$ cat config.mk
export PLATFORM = ihp-sg13g2
export DESIGN_NAME = dac_serial_tx
export DESIGN_NICKNAME = d
export VERILOG_FILES = /design/src/rtl/dac_serial_tx.sv
export SDC_FILE = /design/constraint.sdc
export NUM_CORES = 1
export LEC_CHECK = 0
export BUFFER_PORTS_ARGS = -buffer_cell sg13g2_buf_2
export CAP_MARGIN = 20
export CELL_PAD_IN_SITES_DETAIL_PLACEMENT = 0
export CELL_PAD_IN_SITES_GLOBAL_PLACEMENT = 1
export CORE_MARGIN = 18
export CORE_UTILIZATION = 47
export DETAILED_ROUTE_END_ITERATION = 10
export HOLD_SLACK_MARGIN = 0.02
export PLACE_DENSITY = 0.82
export SLEW_MARGIN = 20
export SYNTH_ARGS = -nofsm -noshare
export SYNTH_HDL_FRONTEND = slang
export SYNTH_SLANG_ARGS = --single-unit
$ cat constraint.sdc
create_clock -name clk -period 2.5 [get_ports clk]
set_input_delay 0.5 -clock clk [delete_from_list [all_inputs] [get_ports clk]]
set_output_delay 0.5 -clock clk [all_outputs]
set_load 0.02 [all_outputs]
$ cat src/rtl/dac_serial_tx.sv
// Serial DAC transmitter: latches a sample on en_out and shifts it MSB-first over sync_n/sclk/sdata.
// Optional macro DAC_TX_CTRL_EN prepends the 4 ctrl bits to each frame.
module dac_serial_tx #(
  parameter int DATA_W  = 12,
  parameter int CLK_DIV = 4
) (
  input  logic              clk,
  input  logic              rst,
  input  logic              en_out,
  input  logic [DATA_W-1:0] data_in,
  input  logic [3:0]        ctrl,
  output logic              sclk,
  output logic              sync_n,
  output logic              sdata,
  output logic              busy,
  output logic              done,
  output logic              ovr
);

`ifdef DAC_TX_CTRL_EN
  localparam int FRAME_W = DATA_W + 4;
  logic [FRAME_W-1:0] frame;
  assign frame = {ctrl, data_in};
`else
  localparam int FRAME_W = DATA_W;
  logic [FRAME_W-1:0] frame;
  logic               ctrl_unused;
  assign frame       = data_in;
  assign ctrl_unused = ^ctrl;
`endif

  localparam int DIV_W = (CLK_DIV > 1) ? $clog2(CLK_DIV) : 1;
  localparam int BIT_W = $clog2(FRAME_W);

  localparam logic [1:0] IDLE  = 2'd0;
  localparam logic [1:0] SHIFT = 2'd1;
  localparam logic [1:0] HOLD  = 2'd2;

  logic [1:0]         state;
  logic [FRAME_W-1:0] shift_reg;
  logic [BIT_W-1:0]   bit_cnt;
  logic [DIV_W-1:0]   div_cnt;
  logic               low_phase;
  logic               div_last;

  assign div_last = (div_cnt == DIV_W'(CLK_DIV - 1));

  // low_phase tracks which sclk half-period the divider is timing within a bit
  always_ff @(posedge clk or posedge rst) begin
    if (rst) begin
      state     <= IDLE;
      shift_reg <= '0;
      bit_cnt   <= '0;
      div_cnt   <= '0;
      low_phase <= 1'b0;
      sclk      <= 1'b1;
      sync_n    <= 1'b1;
      sdata     <= 1'b0;
      busy      <= 1'b0;
      done      <= 1'b0;
      ovr       <= 1'b0;
    end else begin
      done <= 1'b0;
      ovr  <= 1'b0;
      case (state)
        IDLE: begin
          if (en_out) begin
            shift_reg <= frame;
            sdata     <= frame[FRAME_W-1];
            sync_n    <= 1'b0;
            sclk      <= 1'b1;
            busy      <= 1'b1;
            bit_cnt   <= BIT_W'(FRAME_W - 1);
            div_cnt   <= '0;
            low_phase <= 1'b0;
            state     <= SHIFT;
          end
        end
        SHIFT: begin
          ovr <= en_out;
          if (!div_last) begin
            div_cnt <= div_cnt + DIV_W'(1);
          end else begin
            div_cnt <= '0;
            if (!low_phase) begin
              sclk      <= 1'b0;
              low_phase <= 1'b1;
            end else if (bit_cnt == '0) begin
              sclk      <= 1'b1;
              sync_n    <= 1'b1;
              sdata     <= 1'b0;
              low_phase <= 1'b0;
              shift_reg <= '0;
              state     <= HOLD;
            end else begin
              // next bit appears together with the rising sclk edge
              bit_cnt   <= bit_cnt - BIT_W'(1);
              shift_reg <= {shift_reg[FRAME_W-2:0], 1'b0};
              sdata     <= shift_reg[FRAME_W-2];
              sclk      <= 1'b1;
              low_phase <= 1'b0;
            end
          end
        end
        HOLD: begin
          ovr <= en_out;
          if (!div_last) begin
            div_cnt <= div_cnt + DIV_W'(1);
          end else begin
            div_cnt <= '0;
            busy    <= 1'b0;
            done    <= 1'b1;
            state   <= IDLE;
          end
        end
        default: state <= IDLE;
      endcase
    end
  end

endmodule

$ cat ihp-sg13g2_excerpts/config.mk
# Some lines of ihp-sg13g2/config.mk
# A value set with ?= is a default, which the design's own settings replace.
export DONT_USE_CELLS += \
sg13g2_lgcp_1 \
sg13g2_sighold \
sg13g2_slgcp_1 \
sg13g2_dfrbp_2
export CORE_MARGIN ?= 17.5
export PLACE_DENSITY ?= 0.65
export MIN_ROUTING_LAYER    ?= Metal2
export MAX_ROUTING_LAYER    ?= Metal5
$ cat ihp-sg13g2_excerpts/tech.lef
# Some lines of ihp-sg13g2/lef/sg13g2_tech.lef
LAYER Metal2
  TYPE ROUTING ;
  DIRECTION VERTICAL ;
  PITCH 0.48 ;
  WIDTH 0.20 ;
END Metal2
LAYER Metal3
  TYPE ROUTING ;
  DIRECTION HORIZONTAL ;
  PITCH 0.42 ;
  WIDTH 0.20 ;
END Metal3
LAYER Metal4
  TYPE ROUTING ;
  DIRECTION VERTICAL ;
  PITCH 0.48 ;
  WIDTH 0.20 ;
END Metal4
LAYER Metal5
  TYPE ROUTING ;
  DIRECTION HORIZONTAL ;
  PITCH 0.42 ;
  WIDTH 0.20 ;
END Metal5
# Some lines of ihp-sg13g2/lef/sg13g2_stdcell.lef
SITE CoreSite
  CLASS CORE ;
  SIZE 0.48 BY 3.78 ;
END CoreSite
$ cat ihp-sg13g2_excerpts/setRC.tcl
# Some lines of ihp-sg13g2/setRC.tcl
# Resistance in kohm and capacitance in pF, per um of wire. Final timing uses extracted values instead.
set_layer_rc -layer Metal2 -resistance 2.53519E-03 -capacitance 1.69121E-04
set_layer_rc -layer Metal3 -resistance 1.54329E-03 -capacitance 1.82832E-04
set_layer_rc -layer Metal4 -resistance 6.31424E-04 -capacitance 1.66454E-04
set_layer_rc -layer Metal5 -resistance 6.84051E-04 -capacitance 8.57431E-05
set_wire_rc -signal -resistance 2.07259E-03 -capacitance 1.73072E-04
set_wire_rc -clock -resistance 2.48603E-03 -capacitance 1.44812E-04
$ cat ihp-sg13g2_excerpts/cells.lib
/* An excerpt, not the whole library; the values are those that the flow read. Cells: for some kinds
   of gate, the type with the most total area after synthesis (run 1). It also covers part of the
   worst setup path after layout (run 1). Some of that path's arcs have their delay table, in full.
   Of an arc's conditions, only those that set its delay on the path are kept. The other tables are
   samples, cut to their first index points. Everything else is left out. */
/* ihp-sg13g2/lib/sg13g2_stdcell_typ_1p20V_25C.lib */
library (sg13g2_stdcell_typ_1p20V_25C) {
  delay_model : table_lookup;
  capacitive_load_unit (1,pf);
  leakage_power_unit : "1pW";
  time_unit : "1ns";
  voltage_unit : "1V";
  nom_temperature : 25;
  nom_voltage : 1.2;
  operating_conditions (sg13g2_stdcell_typ_1p20V_25C) {
    process : 1;
    temperature : 25;
    voltage : 1.2;
  }
  power_lut_template (POWER_7x7ds1) {
    variable_1 : input_transition_time;
    variable_2 : total_output_net_capacitance;
  }
  lu_table_template (TIMING_DELAY_7x7ds1) {
    variable_1 : input_net_transition;
    variable_2 : total_output_net_capacitance;
  }
  power_lut_template (passive_POWER_7x1ds1) {
    variable_1 : input_transition_time;
  }
  cell (sg13g2_a21o_1) {
    area : 12.7008;
    pin (X) {
      direction : "output";
      function : "((A1*A2)+B1)";
      timing () {
        related_pin : "A1";
        timing_sense : positive_unate;
        timing_type : combinational;
        when : "!B1";
        cell_fall (TIMING_DELAY_7x7ds1) {
          index_1 ("0.0186, 0.0966, 0.174, 0.3294, 0.6408, 1.263, 2.5074");
          index_2 ("0.001, 0.0234, 0.039, 0.0648, 0.108, 0.18, 0.3");
          values ( \
            "0.0920313, 0.15567, 0.191379, 0.249237, 0.345431, 0.50541, 0.771917", \
            "0.121914, 0.18623, 0.222115, 0.27992, 0.376049, 0.536137, 0.802504", \
            "0.142003, 0.208081, 0.244239, 0.302252, 0.39852, 0.558587, 0.824769", \
            "0.171254, 0.24099, 0.277612, 0.336056, 0.432499, 0.592608, 0.85904", \
            "0.209216, 0.28636, 0.324124, 0.382978, 0.479533, 0.63979, 0.906487", \
            "0.254496, 0.345753, 0.386177, 0.447115, 0.543385, 0.703412, 0.970003", \
            "0.310362, 0.422948, 0.468375, 0.53322, 0.633791, 0.795325, 1.06228" \
          );
        }
      }
    }
    pin (A1) {
      direction : "input";
      capacitance : 0.00271758;
      rise_capacitance : 0.00270998;
      fall_capacitance : 0.00272519;
    }
    pin (A2) {
      direction : "input";
      capacitance : 0.00280734;
      rise_capacitance : 0.00285139;
      fall_capacitance : 0.00276328;
    }
    pin (B1) {
      direction : "input";
      capacitance : 0.00263163;
      rise_capacitance : 0.00269596;
      fall_capacitance : 0.00256731;
    }
  }
  cell (sg13g2_buf_1) {
    area : 7.2576;
    pin (X) {
      direction : "output";
      function : "A";
      timing () {
        related_pin : "A";
        timing_sense : positive_unate;
        timing_type : combinational;
        cell_fall (TIMING_DELAY_7x7ds1) {
          index_1 ("0.0186, 0.0966, 0.174, 0.3294, 0.6408, 1.263, 2.5074");
          index_2 ("0.001, 0.0234, 0.039, 0.0648, 0.108, 0.18, 0.3");
          values ( \
            "0.0526983, 0.107891, 0.142774, 0.200168, 0.296146, 0.455843, 0.722237", \
            "0.0854813, 0.142136, 0.177085, 0.234525, 0.330515, 0.491617, 0.756459", \
            "0.105421, 0.163464, 0.198522, 0.256115, 0.352066, 0.511884, 0.778005", \
            "0.132725, 0.194589, 0.229552, 0.287209, 0.383192, 0.54323, 0.809102", \
            "0.16867, 0.237272, 0.27227, 0.32979, 0.425438, 0.585066, 0.851331", \
            "0.212305, 0.292907, 0.329177, 0.387075, 0.482603, 0.641712, 0.908017", \
            "0.262584, 0.362418, 0.402889, 0.463657, 0.559591, 0.719389, 0.985341" \
          );
        }
      }
    }
    pin (A) {
      direction : "input";
      capacitance : 0.00226339;
      rise_capacitance : 0.00229273;
      fall_capacitance : 0.00223405;
    }
  }
  cell (sg13g2_dfrbpq_1) {
    area : 48.9888;
    cell_leakage_power : 510.516;
    pin (Q) {
      direction : "output";
      function : "IQ";
    }
    pin (CLK) {
      direction : "input";
      capacitance : 0.00276968;
      rise_capacitance : 0.00296935;
      fall_capacitance : 0.00253673;
      internal_power () {
        rise_power (passive_POWER_7x1ds1) {
          index_1 ("0.0186, 0.0966, 0.174");
          values ( \
            "0.0110468, 0.0106605, 0.0106869" \
          );
        }
      }
    }
    pin (D) {
      direction : "input";
      capacitance : 0.00141962;
      rise_capacitance : 0.00140953;
      fall_capacitance : 0.00142972;
    }
    pin (RESET_B) {
      direction : "input";
      capacitance : 0.00508666;
      rise_capacitance : 0.00509659;
      fall_capacitance : 0.00507838;
    }
    ff (IQ,IQN) {
      clear : "RESET_B'";
      clocked_on : "CLK";
      next_state : "D";
    }
  }
  cell (sg13g2_nand2_1) {
    area : 7.2576;
    cell_leakage_power : 81.2456;
    pin (Y) {
      direction : "output";
      function : "!(A*B)";
    }
    pin (A) {
      direction : "input";
      capacitance : 0.00288593;
      rise_capacitance : 0.00292764;
      fall_capacitance : 0.00284422;
    }
    pin (B) {
      direction : "input";
      capacitance : 0.00297812;
      rise_capacitance : 0.00309603;
      fall_capacitance : 0.0028602;
    }
  }
  cell (sg13g2_nand4_1) {
    area : 10.8864;
    pin (Y) {
      direction : "output";
      function : "!(A*B*C*D)";
      timing () {
        related_pin : "A";
        timing_sense : negative_unate;
        timing_type : combinational;
        cell_fall (TIMING_DELAY_7x7ds1) {
          index_1 ("0.0186, 0.0966, 0.174, 0.3294, 0.6408, 1.263, 2.5074");
          index_2 ("0.001, 0.0234, 0.039, 0.0648, 0.108, 0.18, 0.3");
          values ( \
            "0.0571422, 0.23621, 0.358715, 0.560983, 0.899797, 1.46363, 2.40448", \
            "0.0832838, 0.269501, 0.392465, 0.595222, 0.934148, 1.49842, 2.43911", \
            "0.101703, 0.302745, 0.426483, 0.629321, 0.968394, 1.53301, 2.47339", \
            "0.128065, 0.362824, 0.492718, 0.69756, 1.03638, 1.60097, 2.54196", \
            "0.166688, 0.458366, 0.607765, 0.829731, 1.17673, 1.74079, 2.68016", \
            "0.222943, 0.598115, 0.783269, 1.04512, 1.43144, 2.02012, 2.9652", \
            "0.306275, 0.798252, 1.03454, 1.36326, 1.83016, 2.50546, 3.51282" \
          );
        }
      }
    }
    pin (A) {
      direction : "input";
      capacitance : 0.00287103;
      rise_capacitance : 0.00290247;
      fall_capacitance : 0.00283958;
    }
    pin (B) {
      direction : "input";
      capacitance : 0.00301034;
      rise_capacitance : 0.00310698;
      fall_capacitance : 0.00291369;
    }
    pin (C) {
      direction : "input";
      capacitance : 0.00302907;
      rise_capacitance : 0.00313842;
      fall_capacitance : 0.00291972;
    }
    pin (D) {
      direction : "input";
      capacitance : 0.00299934;
      rise_capacitance : 0.00312127;
      fall_capacitance : 0.00287742;
    }
  }
  cell (sg13g2_o21ai_1) {
    area : 9.072;
    cell_leakage_power : 126.64;
    pin (Y) {
      direction : "output";
      function : "!((A1+A2)*B1)";
      internal_power () {
        related_pin : "B1";
        rise_power (POWER_7x7ds1) {
          index_1 ("0.0186, 0.0966");
          index_2 ("0.001, 0.0234");
          values ( \
            "0.00172614, 0.00224959", \
            "0.00156982, 0.00200902" \
          );
        }
      }
    }
    pin (A1) {
      direction : "input";
      capacitance : 0.00337155;
      rise_capacitance : 0.00346418;
      fall_capacitance : 0.00327892;
    }
    pin (A2) {
      direction : "input";
      capacitance : 0.0033406;
      rise_capacitance : 0.00352754;
      fall_capacitance : 0.00315366;
    }
    pin (B1) {
      direction : "input";
      capacitance : 0.00320963;
      rise_capacitance : 0.00329962;
      fall_capacitance : 0.00311964;
    }
  }
}
# Yosys cells after proc, flatten, opt, wreduce, memory -nomap -nowiden
# Cells that the tools add are included.
# word_totals
wordCells	76
output_inout_bits	6
regBits	26
# op_classes
n_reduce_logical	13
addsub	2
n_mux	41
eq_ne	9
# op_table
cell	count
2-to-1 mux 11 bit	4
case mux 11 bit (2 select lines)	1
2-to-1 mux 1 bit	17
2-to-1 mux 4 bit	4
AND reduction 5 bit	3
2-to-1 mux 2 bit	7
inequality test 2 bit (second input constant)	6
case mux 1 bit (2 select lines)	5
case mux 4 bit (2 select lines)	1
case mux 2 bit (3 select lines)	1
AND reduction 3 bit	2
nonzero test 2 bit	3
== test 2 bit (second input constant)	2
logical NOT 4 bit	1
case mux 2 bit (2 select lines)	1
AND reduction 4 bit	1
subtractor 4 x 1 -> 4 bit (second input constant)	1
adder 2 x 1 -> 2 bit (second input constant)	1
== test 2 x 1 -> 1 bit (second input constant)	1
logical NOT 2 bit	1
AND reduction 2 bit	1
OR reduction 2 bit	1

# Longest topological paths before layout
# Gate-level depths: netlist (run 1).
# logic_depth
ltp_word	5
ltp_mapped	7

# Least setup slack after synthesis (run 1)
# No wires, ideal clock.
# synth_timing
path_kind	input-to-reg
from	input en_out
to	register bit_cnt[3]
setup_slack_ps	1454
t_arrival_ps	927
required_ps	2381
cell_stages	4
setup_ps	119
path_cell_list	nand2b_1 a21oi_1 nand3b_1 a21o_1
# synth_via
elab_chain_len	2
# synth_lines
element	line_no	text
from (decl)	9	input logic en_out,
inequality test 2 bit (no source line)	n/a	
AND reduction 5 bit (no source line)	n/a	
to (signal assigned)	73	bit_cnt <= BIT_W'(FRAME_W - 1);
to (signal assigned)	97	bit_cnt <= bit_cnt - BIT_W'(1);
to (decl)	41	logic [BIT_W-1:0] bit_cnt;
# Every way passes these cells.
# A chain may end at the register's enable or synchronous reset.

# Final worst setup path (run 1)
# layout_timing
from	register state[0]
to	register shift_reg[6]
# layout_via
elab_chain_len	3
# layout_lines
element	line_no	text
from (decl)	39	logic [1:0] state;
from (signal assigned)	51	state <= IDLE;
from (signal assigned)	76	state <= SHIFT;
from (signal assigned)	94	state <= HOLD;
== test 2 x 1 -> 1 bit or logical NOT 2 bit (tied branches)	65	case (state)
inequality test 2 bit (no source line) or nonzero test 2 bit (tied branches)	n/a	
AND reduction 4 bit (no source line)	n/a	
to (signal assigned)	68	shift_reg <= frame;
to (signal assigned)	98	shift_reg <= {shift_reg[FRAME_W-2:0], 1'b0};
to (decl)	40	logic [FRAME_W-1:0] shift_reg;
# Several ways; a longest one is shown, not always the timed one.

# The excerpt's cells in the synthesized netlist (run 1)
# synth_cell_usage
cell	count	total_area_um2
dfrbpq_1	26	1273.7
o21ai_1	20	181.4
nand2_1	19	137.9
nand4_1	3	32.7
a21o_1	2	25.4
buf_1	1	7.3
other types (20)	59	652.7
all cells	130	2311.1

# Slew, load and delay along the final worst setup path (run 1)
# Loads are pin plus wire capacitance. Wire resistance can move a delay away from a plain table lookup.
# layout_launch
path_kind	reg-to-reg
launch_clk_at_ns	0.1901
# layout_path_arcs
cell	pins	edges	input_wire_delay_ns	in_slew_ns	output_load_pF	arc_delay_ns
dfrbpq_1	CLK->Q	rise->rise	0.0000	0.0448	0.0193	0.2222
buf_1	A->X	rise->rise	0.0002	0.0858	0.0288	0.1594
nand4_1	A->Y	rise->fall	0.0004	0.1235	0.0084	0.1524
a21o_1	A1->X	fall->fall	0.0001	0.1346	0.0215	0.1914
buf_1	A->X	fall->fall	0.0002	0.0832	0.0251	0.1400
buf_1	A->X	fall->fall	0.0002	0.0842	0.0316	0.1549
o21ai_1	A1->Y	fall->rise	0.0003	0.1037	0.0040	0.1186
# layout_capture
t_arrival_ns	1.3303
required_ns	2.5637
setup_slack_ns	1.2334

==> impl_metrics.csv, run 1 <==
group,metric,value,unit
cts,tritoncts_clock_tree,"done",
die,die_area,11300,µm²
synth,dominant_combinational_cell_family_by_area_after_synthesis,"compound AO/OA/AOI/OAI gates",
cts,cts_sinks,26,
worst_setup_path,timing.critical_path.fanout_max,8,
sta,worst_hold_slack,0.288,ns
placement,post-place-cells,153,
cts,post_cts_hold_buffer_count,0,
cts,clock_tree.buffer_depth,2,
worst_setup_path,critical_path_class,"reg -> reg",
worst_setup_path,ff2ff_setup_slack,1.23,ns
worst_setup_path,endpoint_required_time_on_the_critical_path,2.56,ns
die,nWellTaps,0,
power_and_ir_drop,power_per_cell_area,292,nW/µm²
drt,routed-via-count,998,
placement,dp_hpwl,2780,µm
layout,count_of_inserted_antenna_diode_cells,0,
sta,post_route_clock_period_utilization,0.507,
synth,netlist_instances,130,
drt,top_layer,"Metal4",
synth,mappedNetlistArea,2310,µm²
worst_setup_path,critical_path_source_type,"flop",
die,die_x,106,µm
synth,syn_nets,149,
synth,ffs_latches_synth,26,
cts,clk-insertion-delay-late,0.19,ns
layout,nNetsFinal,179,
grt,first_global_vias,1017,
synth,post_synth_xor_area_fraction,0.00628,
power_and_ir_drop,vdd_ir_drop_max,0.00147,V
drt,wirelength,3700,µm
cts,postCtsSetupBuffers,0,
synth,synth_mux_area_frac,0.0165,
grt,grt_pass1_wl,6110,µm
layout,fill_cells,286,
die,initial_core_utilization,0.488,
power_and_ir_drop,share_clk_of_total_power,0.225,
cts,ctsResizeCount,0,
drt,drtPass1Iterations,4,
sta,tightestPinTransition,0.276,ns
power_and_ir_drop,switching_share,0.134,
worst_setup_path,critPathLaunch,"state[0]$_DFFE_PP0P_",
sta,skew,0.00323,ns
worst_setup_path,critical_path.reg2reg.startpoint,"state[0]$_DFFE_PP0P_",
drt,metal4_wirelength,55,µm
min_path,hold_path_startpoint,"sdata$_DFFE_PP0P_",
synth,ys.warnings.count,1,
grt,groute.usage.overall,0.0499,
grt,grt_max_degree,9,
layout,stdcell_area,2500,µm²
drt,wl_metal2,2100,µm
sta,clock.fmax,0.790,GHz
power_and_ir_drop,combPwrFrac,0.023,
status,run_status,"finished clean",
cts,cts_made_buffers,5,
sta,report.final.slew_viol_count,0,
power_and_ir_drop,seq_power_share,0.752,
power_and_ir_drop,internal_power,0.632,mW
drt,drt.antenna.violating_nets,0,
run,timing.max_cap.violations,0,
die,core_area,4740,µm²
grt,antenna_violations_before_repair,0,
layout,syn_to_final_growth,8.01,%
sta,tns,0,ns
layout,post_layout_nonfiller_instances,160,
placement,place_congestion,0.470,
drt,drcViolationCount,0,
grt,grt_remaining_overflow,0,
synth,yosys.area_share.simple,0.155,
die,top_level_ports,25,
layout,largest_register_ffs,11,
cts,path_clk_slew,0.05,ns
cts,htree_num_levels,2,
sta,unrepaired_setup_endpoints_after_global_routing,"false",
sta,timing.final.crit_period,1.27,ns
min_path,hp-class,"reg -> reg",
layout,drive_gt1_frac,0.175,
sta,setup_violations,0,
cts,cts_root_buf,"buf_4",
sta,finalHoldViolCount,0,
sta,timing.max_slew.rel_slack,0.890,
synth,synth_compound_gate_area_share,0.182,
die,die-height,106,µm
synth,post_synth.cell_area_avg,17.8,µm²
synth,yosys.area.top_type_share,0.551,
drt,number_of_design_rule_violations_left_by_the_first_detailed_router_iteration,41,
drt,wire_per_inst,23.1,µm
drt,routed_via_density,6.24,
die,placementRows,18,
synth,ys_types,26,
drt,wl_metal3,1540,µm
sta,drv_fanout,0,
synth,synth.largest_area_cell,"dfrbpq_1",
synth,synth-seq-area-share,0.551,
worst_setup_path,cp-end-kind,"flop",
power_and_ir_drop,netSwitchingPower,0.0975,mW
power_and_ir_drop,static_leakage,148,nW
synth,synthTopCellsByArea,"dfrbpq_1 (55%), o21ai_1 (7.9%), nand2_1 (6.0%)",
placement,port_buffers,20,
worst_setup_path,signal_arrival_time_at_the_worst_endpoint,1.33,ns
placement,dpl-instance-area,2410,µm²
[Yosys cell counts]
master    instances
nand3_1           1
buf_4             2
buf_8             3
nand2_1          19
and2_1            2
a221oi_1          2
mux2_2            1
xor2_1            1
nand2b_1          1
dfrbpq_1         26
inv_1            10
buf_16            1
a21o_1            2
buf_1             1
nand3b_1          2
nor2_2            1
o21ai_1          20
nand4_1           3
nor2b_1           3
nor4_1            1
nand2b_2          1
mux2_1            1
nor2_1            6
a21oi_1           6
or2_1             2
a22oi_1          12
[metrics by stage]
stage                     utilization  setup WS [ns]  total power [mW]
after floorplan                     -           1.35             0.562
after global placement          0.510           1.13             0.573
after detailed placement        0.510           1.10             0.573
after CTS                       0.527           1.23             0.735
after global routing            0.527           1.07             0.753
final                           0.527           1.23             0.730
[worst max-delay path: stages, from the launching register on]
cell,delay (ns)
dfrbpq_1,0.22
buf_1,0.16
nand4_1,0.15
a21o_1,0.19
buf_1,0.14
buf_1,0.15
o21ai_1,0.12
[cells by family (layout without fill, tap and decap cells)]
group	count (synthesis)	after routing
AO/OA/AOI/OAI	42	42
AND/OR/NAND/NOR	42	42
flip-flops	26	26
buffers and inverters	17	47
multiplexers	2	2
XOR/XNOR	1	1
[final cells by class]
| class | instances | area, µm² | area share |
|---|---|---|---|
| clock buffers | 5 | 72.6 | 0.0291 |
| multi-input cells | 87 | 831 | 0.333 |
| repair buffers | 30 | 254 | 0.102 |
| flip-flops and latches | 26 | 1270 | 0.510 |
| clock inverters | 2 | 10.9 | 0.00436 |
| inverters | 10 | 54.4 | 0.0218 |
[layer usage]
| layer | global-route usage | vias to the layer above |
|---|---|---|
| Metal5 | 0 | - |
| Metal4 | 0 | 0 |
| Metal3 | 0.0722 | 12 |
| Metal2 | 0.136 | 452 |
| Metal1 | - | 534 |
[worst paths after layout]
| path | depth (start not counted) | endpoint |
|---|---|---|
| min | 2 | sdata$_DFFE_PP0P_ |
| min reg2reg | 2 | sdata$_DFFE_PP0P_ |
| max | 6 | shift_reg[6]$_DFFE_PP0P_ |
| max reg2reg | 6 | shift_reg[6]$_DFFE_PP0P_ |
| min in group asynchronous | 2 | shift_reg[2]$_DFFE_PP0P_ |
| max in group asynchronous | 3 | div_cnt[1]$_DFFE_PP0P_ |
[cell usage in the layout (no fill, tap or decap)]
cell type,count
buf_1,10
buf_2,20
inv_1,12
nand4_1,3
nand2_1,19
or2_1,2
buf_4,5
nor2_2,1
a22oi_1,12
dfrbpq_1,26
nand3_1,1
mux2_2,1
nand3b_1,2
nand2b_1,1
nor2b_1,3
xor2_1,1
nand2b_2,1
a221oi_1,2
mux2_1,1
o21ai_1,20
nor2_1,6
a21o_1,2
and2_1,2
nor4_1,1
a21oi_1,6
[power groups by stage]
stage          logic, mW  registers, mW  clock network [mW]
2_1_floorplan    0.00499          0.557                   0
3_3_place_gp      0.0161          0.557                   0
3_5_place_dp      0.0166          0.556                   0
4_1_cts           0.0167          0.549               0.169
5_1_grt           0.0182          0.548               0.187
6_report          0.0165          0.549               0.165
Power figures use the tool's default switching activity.
==> inputs of run 2 (changes only) <==
Settings changed: CORE_UTILIZATION 47 to 44, PLACE_DENSITY 0.82 to 0.77.
Clock period 2.5 ns to 1.2 ns, I/O delays scaled along.
==> impl_metrics.csv, run 2 (synthesis results as in run 1) <==
group,metric,value,unit
sta,report.final.slew_viol_count,0,
grt,first_global_vias,1034,
layout,largest_register_ffs,11,
run,timing.max_cap.violations,0,
placement,dp_hpwl,2830,µm
grt,groute.usage.overall,0.0451,
worst_setup_path,timing.critical_path.buf_inv,2,
layout,fill_cells,286,
grt,antenna_violations_before_repair,0,
drt,drt.antenna.violating_nets,0,
worst_setup_path,crit_chain,"nand2b_2 -> buf_1 -> buf_1 -> a22oi_1 -> o21ai_1",
sta,drv_fanout,0,
cts,post_cts_hold_buffer_count,0,
layout,most_frequent_cells_in_the_layout,"dfrbpq_1 (26), buf_2 (21), o21ai_1 (20)",
placement,post-place-cells,154,
sta,unrepaired_setup_endpoints_after_global_routing,"false",
sta,timing.max_slew.rel_slack,0.892,
worst_setup_path,critical_path_source_type,"flop",
die,core_area,4900,µm²
grt,grt_max_degree,9,
min_path,hp-class,"in -> reg",
cts,cts_root_buf,"buf_4",
die,nWellTaps,0,
cts,clk-insertion-delay-late,0.19,ns
grt,grt_pass1_wl,5970,µm
cts,tritoncts_clock_tree,"done",
sta,post_route_clock_period_utilization,0.882,
status,run_status,"finished clean",
power_and_ir_drop,static_leakage,159,nW
layout,nNetsFinal,180,
layout,count_of_inserted_antenna_diode_cells,0,
worst_setup_path,critical_path.reg2reg.startpoint,"state[1]$_DFFE_PP0P_",
layout,post_layout_nonfiller_instances,161,
sta,tightestPinTransition,0.270,ns
layout,layout_commonest_cell,"dfrbpq_1",
power_and_ir_drop,power_per_cell_area,602,nW/µm²
cts,cts_sinks,26,
cts,clock_tree.buffer_depth,2,
layout,drive_gt1_frac,0.186,
die,die-height,108,µm
worst_setup_path,critPathLaunch,"state[1]$_DFFE_PP0P_",
drt,wl_metal3,1680,µm
drt,routed-via-count,956,
grt,grt_remaining_overflow,0,
worst_setup_path,timing.critical_path.slowest_cell_delay,0.26,ns
drt,routed_via_density,5.94,
min_path,hold_path_startpoint,"en_out",
power_and_ir_drop,vdd_ir_drop_max,0.00258,V
worst_setup_path,crit_path_top_delay_cell,"dfrbpq_1",
die,initial_core_utilization,0.472,
die,top_level_ports,25,
drt,drcViolationCount,0,
drt,wire_per_inst,22.6,µm
drt,number_of_design_rule_violations_left_by_the_first_detailed_router_iteration,29,
sta,clock.fmax,0.945,GHz
cts,postCtsSetupBuffers,0,
cts,ctsResizeCount,0,
worst_setup_path,timing.critical_path.fanout_max,7,
cts,cts_made_buffers,5,
placement,port_buffers,20,
worst_setup_path,timing.critical_path.mode_cell,"buf_1",
sta,finalHoldViolCount,0,
worst_setup_path,endpoint_required_time_on_the_critical_path,1.27,ns
worst_setup_path,critical_path_class,"reg -> reg",
sta,skew,0.00537,ns
die,die_x,108,µm
sta,tns,0,ns
worst_setup_path,signal_arrival_time_at_the_worst_endpoint,1.13,ns
layout,syn_to_final_growth,9.11,%
placement,place_congestion,0.477,
worst_setup_path,path_delay_family,"buffers and inverters",
worst_setup_path,cp-end-kind,"flop",
sta,timing.final.crit_period,1.06,ns
drt,wirelength,3640,µm
drt,wl_metal2,1930,µm
sta,setup_violations,0,
drt,drtPass1Iterations,4,
cts,htree_num_levels,2,
die,placementRows,18,
cts,path_clk_slew,0.05,ns
drt,metal4_wirelength,26,µm
die,die_area,11800,µm²
[run 2: cell types whose count changed in the layout (fill, tap and decap cells not counted)]
cell   change
buf_8      +1
buf_1      -1
buf_2      +1
[run 2: worst min-delay path, cell delays in order]
cell and delay [ns]:
buf_2 0.07, inv_1 0.03, a21oi_1 0.03
[run 2: power breakdown]
| group | switching (mW) | internal, mW |
|---|---|---|
| registers | 0.000235 | 1.14 |
| logic | 0.0185 | 0.0149 |
| clock network | 0.181 | 0.159 |
| total | 0.199 | 1.32 |
[run 2: worst paths after layout]
path	endpoint	slack, ns	cells after the start
max reg2reg	shift_reg[3]$_DFFE_PP0P_	0.14	5
max in group asynchronous	shift_reg[7]$_DFFE_PP0P_	0.55	3
min in group asynchronous	shift_reg[2]$_DFFE_PP0P_	0.34	2
min	ovr$_DFF_PP0_	0.22	3
max	shift_reg[3]$_DFFE_PP0P_	0.14	5
min reg2reg	sdata$_DFFE_PP0P_	0.29	2
[run 2: layout make-up]
cell class	count	area, µm²	share of cell area
Clock inverter	2	10.9	0.00432
Clock buffer	5	72.6	0.0288
Timing Repair Buffer	31	279	0.111
Sequential cell	26	1270	0.505
Inverter	10	54.4	0.0216
Multi-Input combinational cell	87	831	0.329
[run 2: through the flow]
step,total power [mW],setup slack [ns],hold slack (ns),cell area [µm²],util
floorplan,1.17,0.305,0.262,2310,-
global placement,1.19,0.184,0.271,2440,0.498
detailed placement,1.19,0.163,0.277,2440,0.498
CTS,1.53,0.136,0.206,2520,0.515
global route,1.57,0.0176,0.213,2520,0.515
finish,1.52,0.141,0.217,2520,0.515
[run 2: metal layers]
layer,part of all wire,vias to the layer above,track usage
Metal3,0.46,8,0.0799
Metal5,0,-,0
Metal4,0.0071,0,0
Metal1,-,532,-
Metal2,0.53,416,0.103
==> inputs of run 3 (changes only) <==
Settings changed: ABC_AREA set to 1, CORE_UTILIZATION 44 to 43.
==> impl_metrics.csv, run 3 <==
group,metric,value,unit
status,run_status,"finished clean",
die,die_x,113,µm
drt,number_of_design_rule_violations_left_by_the_first_detailed_router_iteration,76,
grt,grt_max_degree,9,
synth,yosys.area.top_type_share,0.495,
cts,postCtsSetupBuffers,0,
drt,wl_metal2,2480,µm
drt,routed-via-count,1239,
placement,place_congestion,0.486,
layout,syn_to_final_growth,14.0,%
cts,clock_tree.buffer_depth,2,
worst_setup_path,endpoint_required_time_on_the_critical_path,1.28,ns
layout,layout_commonest_cell,"nand2_1",
synth,ys_types,22,
sta,setup_violations,0,
die,initial_core_utilization,0.443,
layout,fill_cells,362,
die,placementRows,20,
placement,dp_hpwl,3570,µm
layout,fin_util,0.505,
power_and_ir_drop,power_per_cell_area,1220,nW/µm²
grt,antenna_violations_before_repair,0,
layout,most_frequent_cells_in_the_layout,"nand2_1 (49), dfrbpq_1 (25), buf_2 (25)",
cts,path_clk_slew,0.05,ns
grt,groute.usage.overall,0.0541,
synth,synth.largest_area_cell,"dfrbpq_1",
sta,post_route_clock_period_utilization,0.880,
cts,post_cts_hold_buffer_count,0,
cts,tritoncts_clock_tree,"done",
power_and_ir_drop,static_leakage,189,nW
synth,ffs_latches_synth,26,
placement,dp_slack,0.0647,ns
synth,synthFlopType,"dfrbpq_1",
min_path,hp-class,"in -> reg",
die,nWellTaps,0,
drt,drt.antenna.violating_nets,0,
drt,routed_via_density,5.56,
synth,synth_commonest_cells,"nand2_1 (49), dfrbpq_1 (26), inv_1 (21)",
worst_setup_path,cp-end-kind,"flop",
sta,clock.fmax,0.947,GHz
drt,drcViolationCount,0,
synth,synthTopCellsByArea,"dfrbpq_1 (50%), nand2_1 (14%), a21oi_1 (5.6%)",
die,die_area,12800,µm²
sta,finalWorstSetupSlack,0.144,ns
die,die-height,113,µm
placement,port_buffers,20,
sta,finalHoldViolCount,0,
cts,ctsResizeCount,0,
sta,tns,0,ns
worst_setup_path,critical_path_source_type,"flop",
synth,syn_nets,202,
layout,count_of_inserted_antenna_diode_cells,0,
cts,cts_sinks,26,
synth,mappedNetlistArea,2570,µm²
synth,yosysMostFrequentCell,"nand2_1",
cts,htree_num_levels,2,
sta,drv_fanout,0,
grt,grt_pass1_wl,7620,µm
drt,wire_per_inst,20.6,µm
sta,unrepaired_setup_endpoints_after_global_routing,"false",
cts,clk-insertion-delay-late,0.20,ns
sta,timing.max_slew.rel_slack,0.920,
synth,synth-seq-area-share,0.495,
drt,drtPass1Iterations,4,
worst_setup_path,timing.critical_path.fanout_max,6,
run,timing.max_cap.violations,0,
worst_setup_path,critical_path_class,"reg -> reg",
cts,cts_root_buf,"buf_4",
sta,tightestPinTransition,0.201,ns
synth,post_synth.cell_area_avg,14.0,µm²
sta,skew,0.00667,ns
grt,grt_remaining_overflow,0,
die,core_area,5810,µm²
worst_setup_path,signal_arrival_time_at_the_worst_endpoint,1.14,ns
sta,report.final.slew_viol_count,0,
layout,largest_register_ffs,11,
layout,nNetsFinal,242,
power_and_ir_drop,vdd_ir_drop_max,0.00902,V
synth,netlist_instances,183,
layout,drive_gt1_frac,0.206,
drt,wl_metal3,1930,µm
drt,wirelength,4590,µm
grt,first_global_vias,1310,
cts,cts_made_buffers,5,
synth,ys.warnings.count,1,
sta,worst_hold_slack,0.209,ns
sta,timing.final.crit_period,1.06,ns
drt,metal4_wirelength,187,µm
die,top_level_ports,25,
[run 3: final timing paths]
path / depth (start not counted) / from / to / slack, ns
hold / removal: 3 / data_in[0] / shift_reg[0]$_DFFE_PP0P_ / 0.21
hold reg to reg: 2 / div_cnt[1]$_DFFE_PP0P_ / div_cnt[1]$_DFFE_PP0P_ / 0.29
setup reg to reg: 9 / state[1]$_DFFE_PP0P_ / bit_cnt[1]$_DFFE_PP0P_ / 0.14
min in group asynchronous: 2 / rst / div_cnt[0]$_DFFE_PP0P_ / 0.40
setup / recovery: 9 / state[1]$_DFFE_PP0P_ / bit_cnt[1]$_DFFE_PP0P_ / 0.14
max in group asynchronous: 4 / rst / sclk$_DFFE_PP1P_ / 0.54
[run 3: final cells by class]
type / instances / area [µm²] / share of cell area
Sequential cell: 26 / 1280 / 0.435
Timing Repair Buffer: 40 / 359 / 0.123
Clock buffer: 5 / 72.6 / 0.0248
Inverter: 23 / 132 / 0.0452
Multi-Input combinational cell: 127 / 1080 / 0.369
Clock inverter: 2 / 10.9 / 0.00371
[run 3: power by group]
group	switching (mW)	total [mW]	internal [mW]
Clock	0.190	0.349	0.159
Sequential	0.155	1.87	1.72
Combinational	0.842	1.35	0.503
Total	1.19	3.57	2.38
[run 3: cells by family after synthesis]
kind of cell              synth area share
xor gates and xnor gates            0.0113
DFF                                  0.495
buffers and inverters               0.0840
AOI/OAI and AO/OA                   0.0727
and+or+nand+nor                      0.337
[run 3: critical path, cell delays in order, from the launching register on]
cell and delay, ns:
dfrbpq_1 0.23, inv_1 0.07, nand2_2 0.11, nor2_2 0.08, nor2_2 0.05, nor2_2 0.10
buf_2 0.13, nand2_1 0.07, nand2_1 0.04, nand2_1 0.05
[run 3: stage by stage]
stage                     total power [mW]  cell area [µm²]  std cells
after global routing                  3.84             2930        223
after global placement                3.18             2840        216
final                                 3.57             2930        223
after CTS                             3.58             2930        223
after detailed placement              3.23             2840        216
after floorplan                       2.84             2570        183
[run 3: routing by layer]
| layer | global-route usage | share of wire | vias up |
|---|---|---|---|
| Metal1 | - | - | 675 |
| Metal2 | 0.136 | 0.54 | 530 |
| Metal3 | 0.0860 | 0.42 | 34 |
| Metal4 | 0.000380 | 0.041 | 0 |
| Metal5 | 0 | 0 | - |
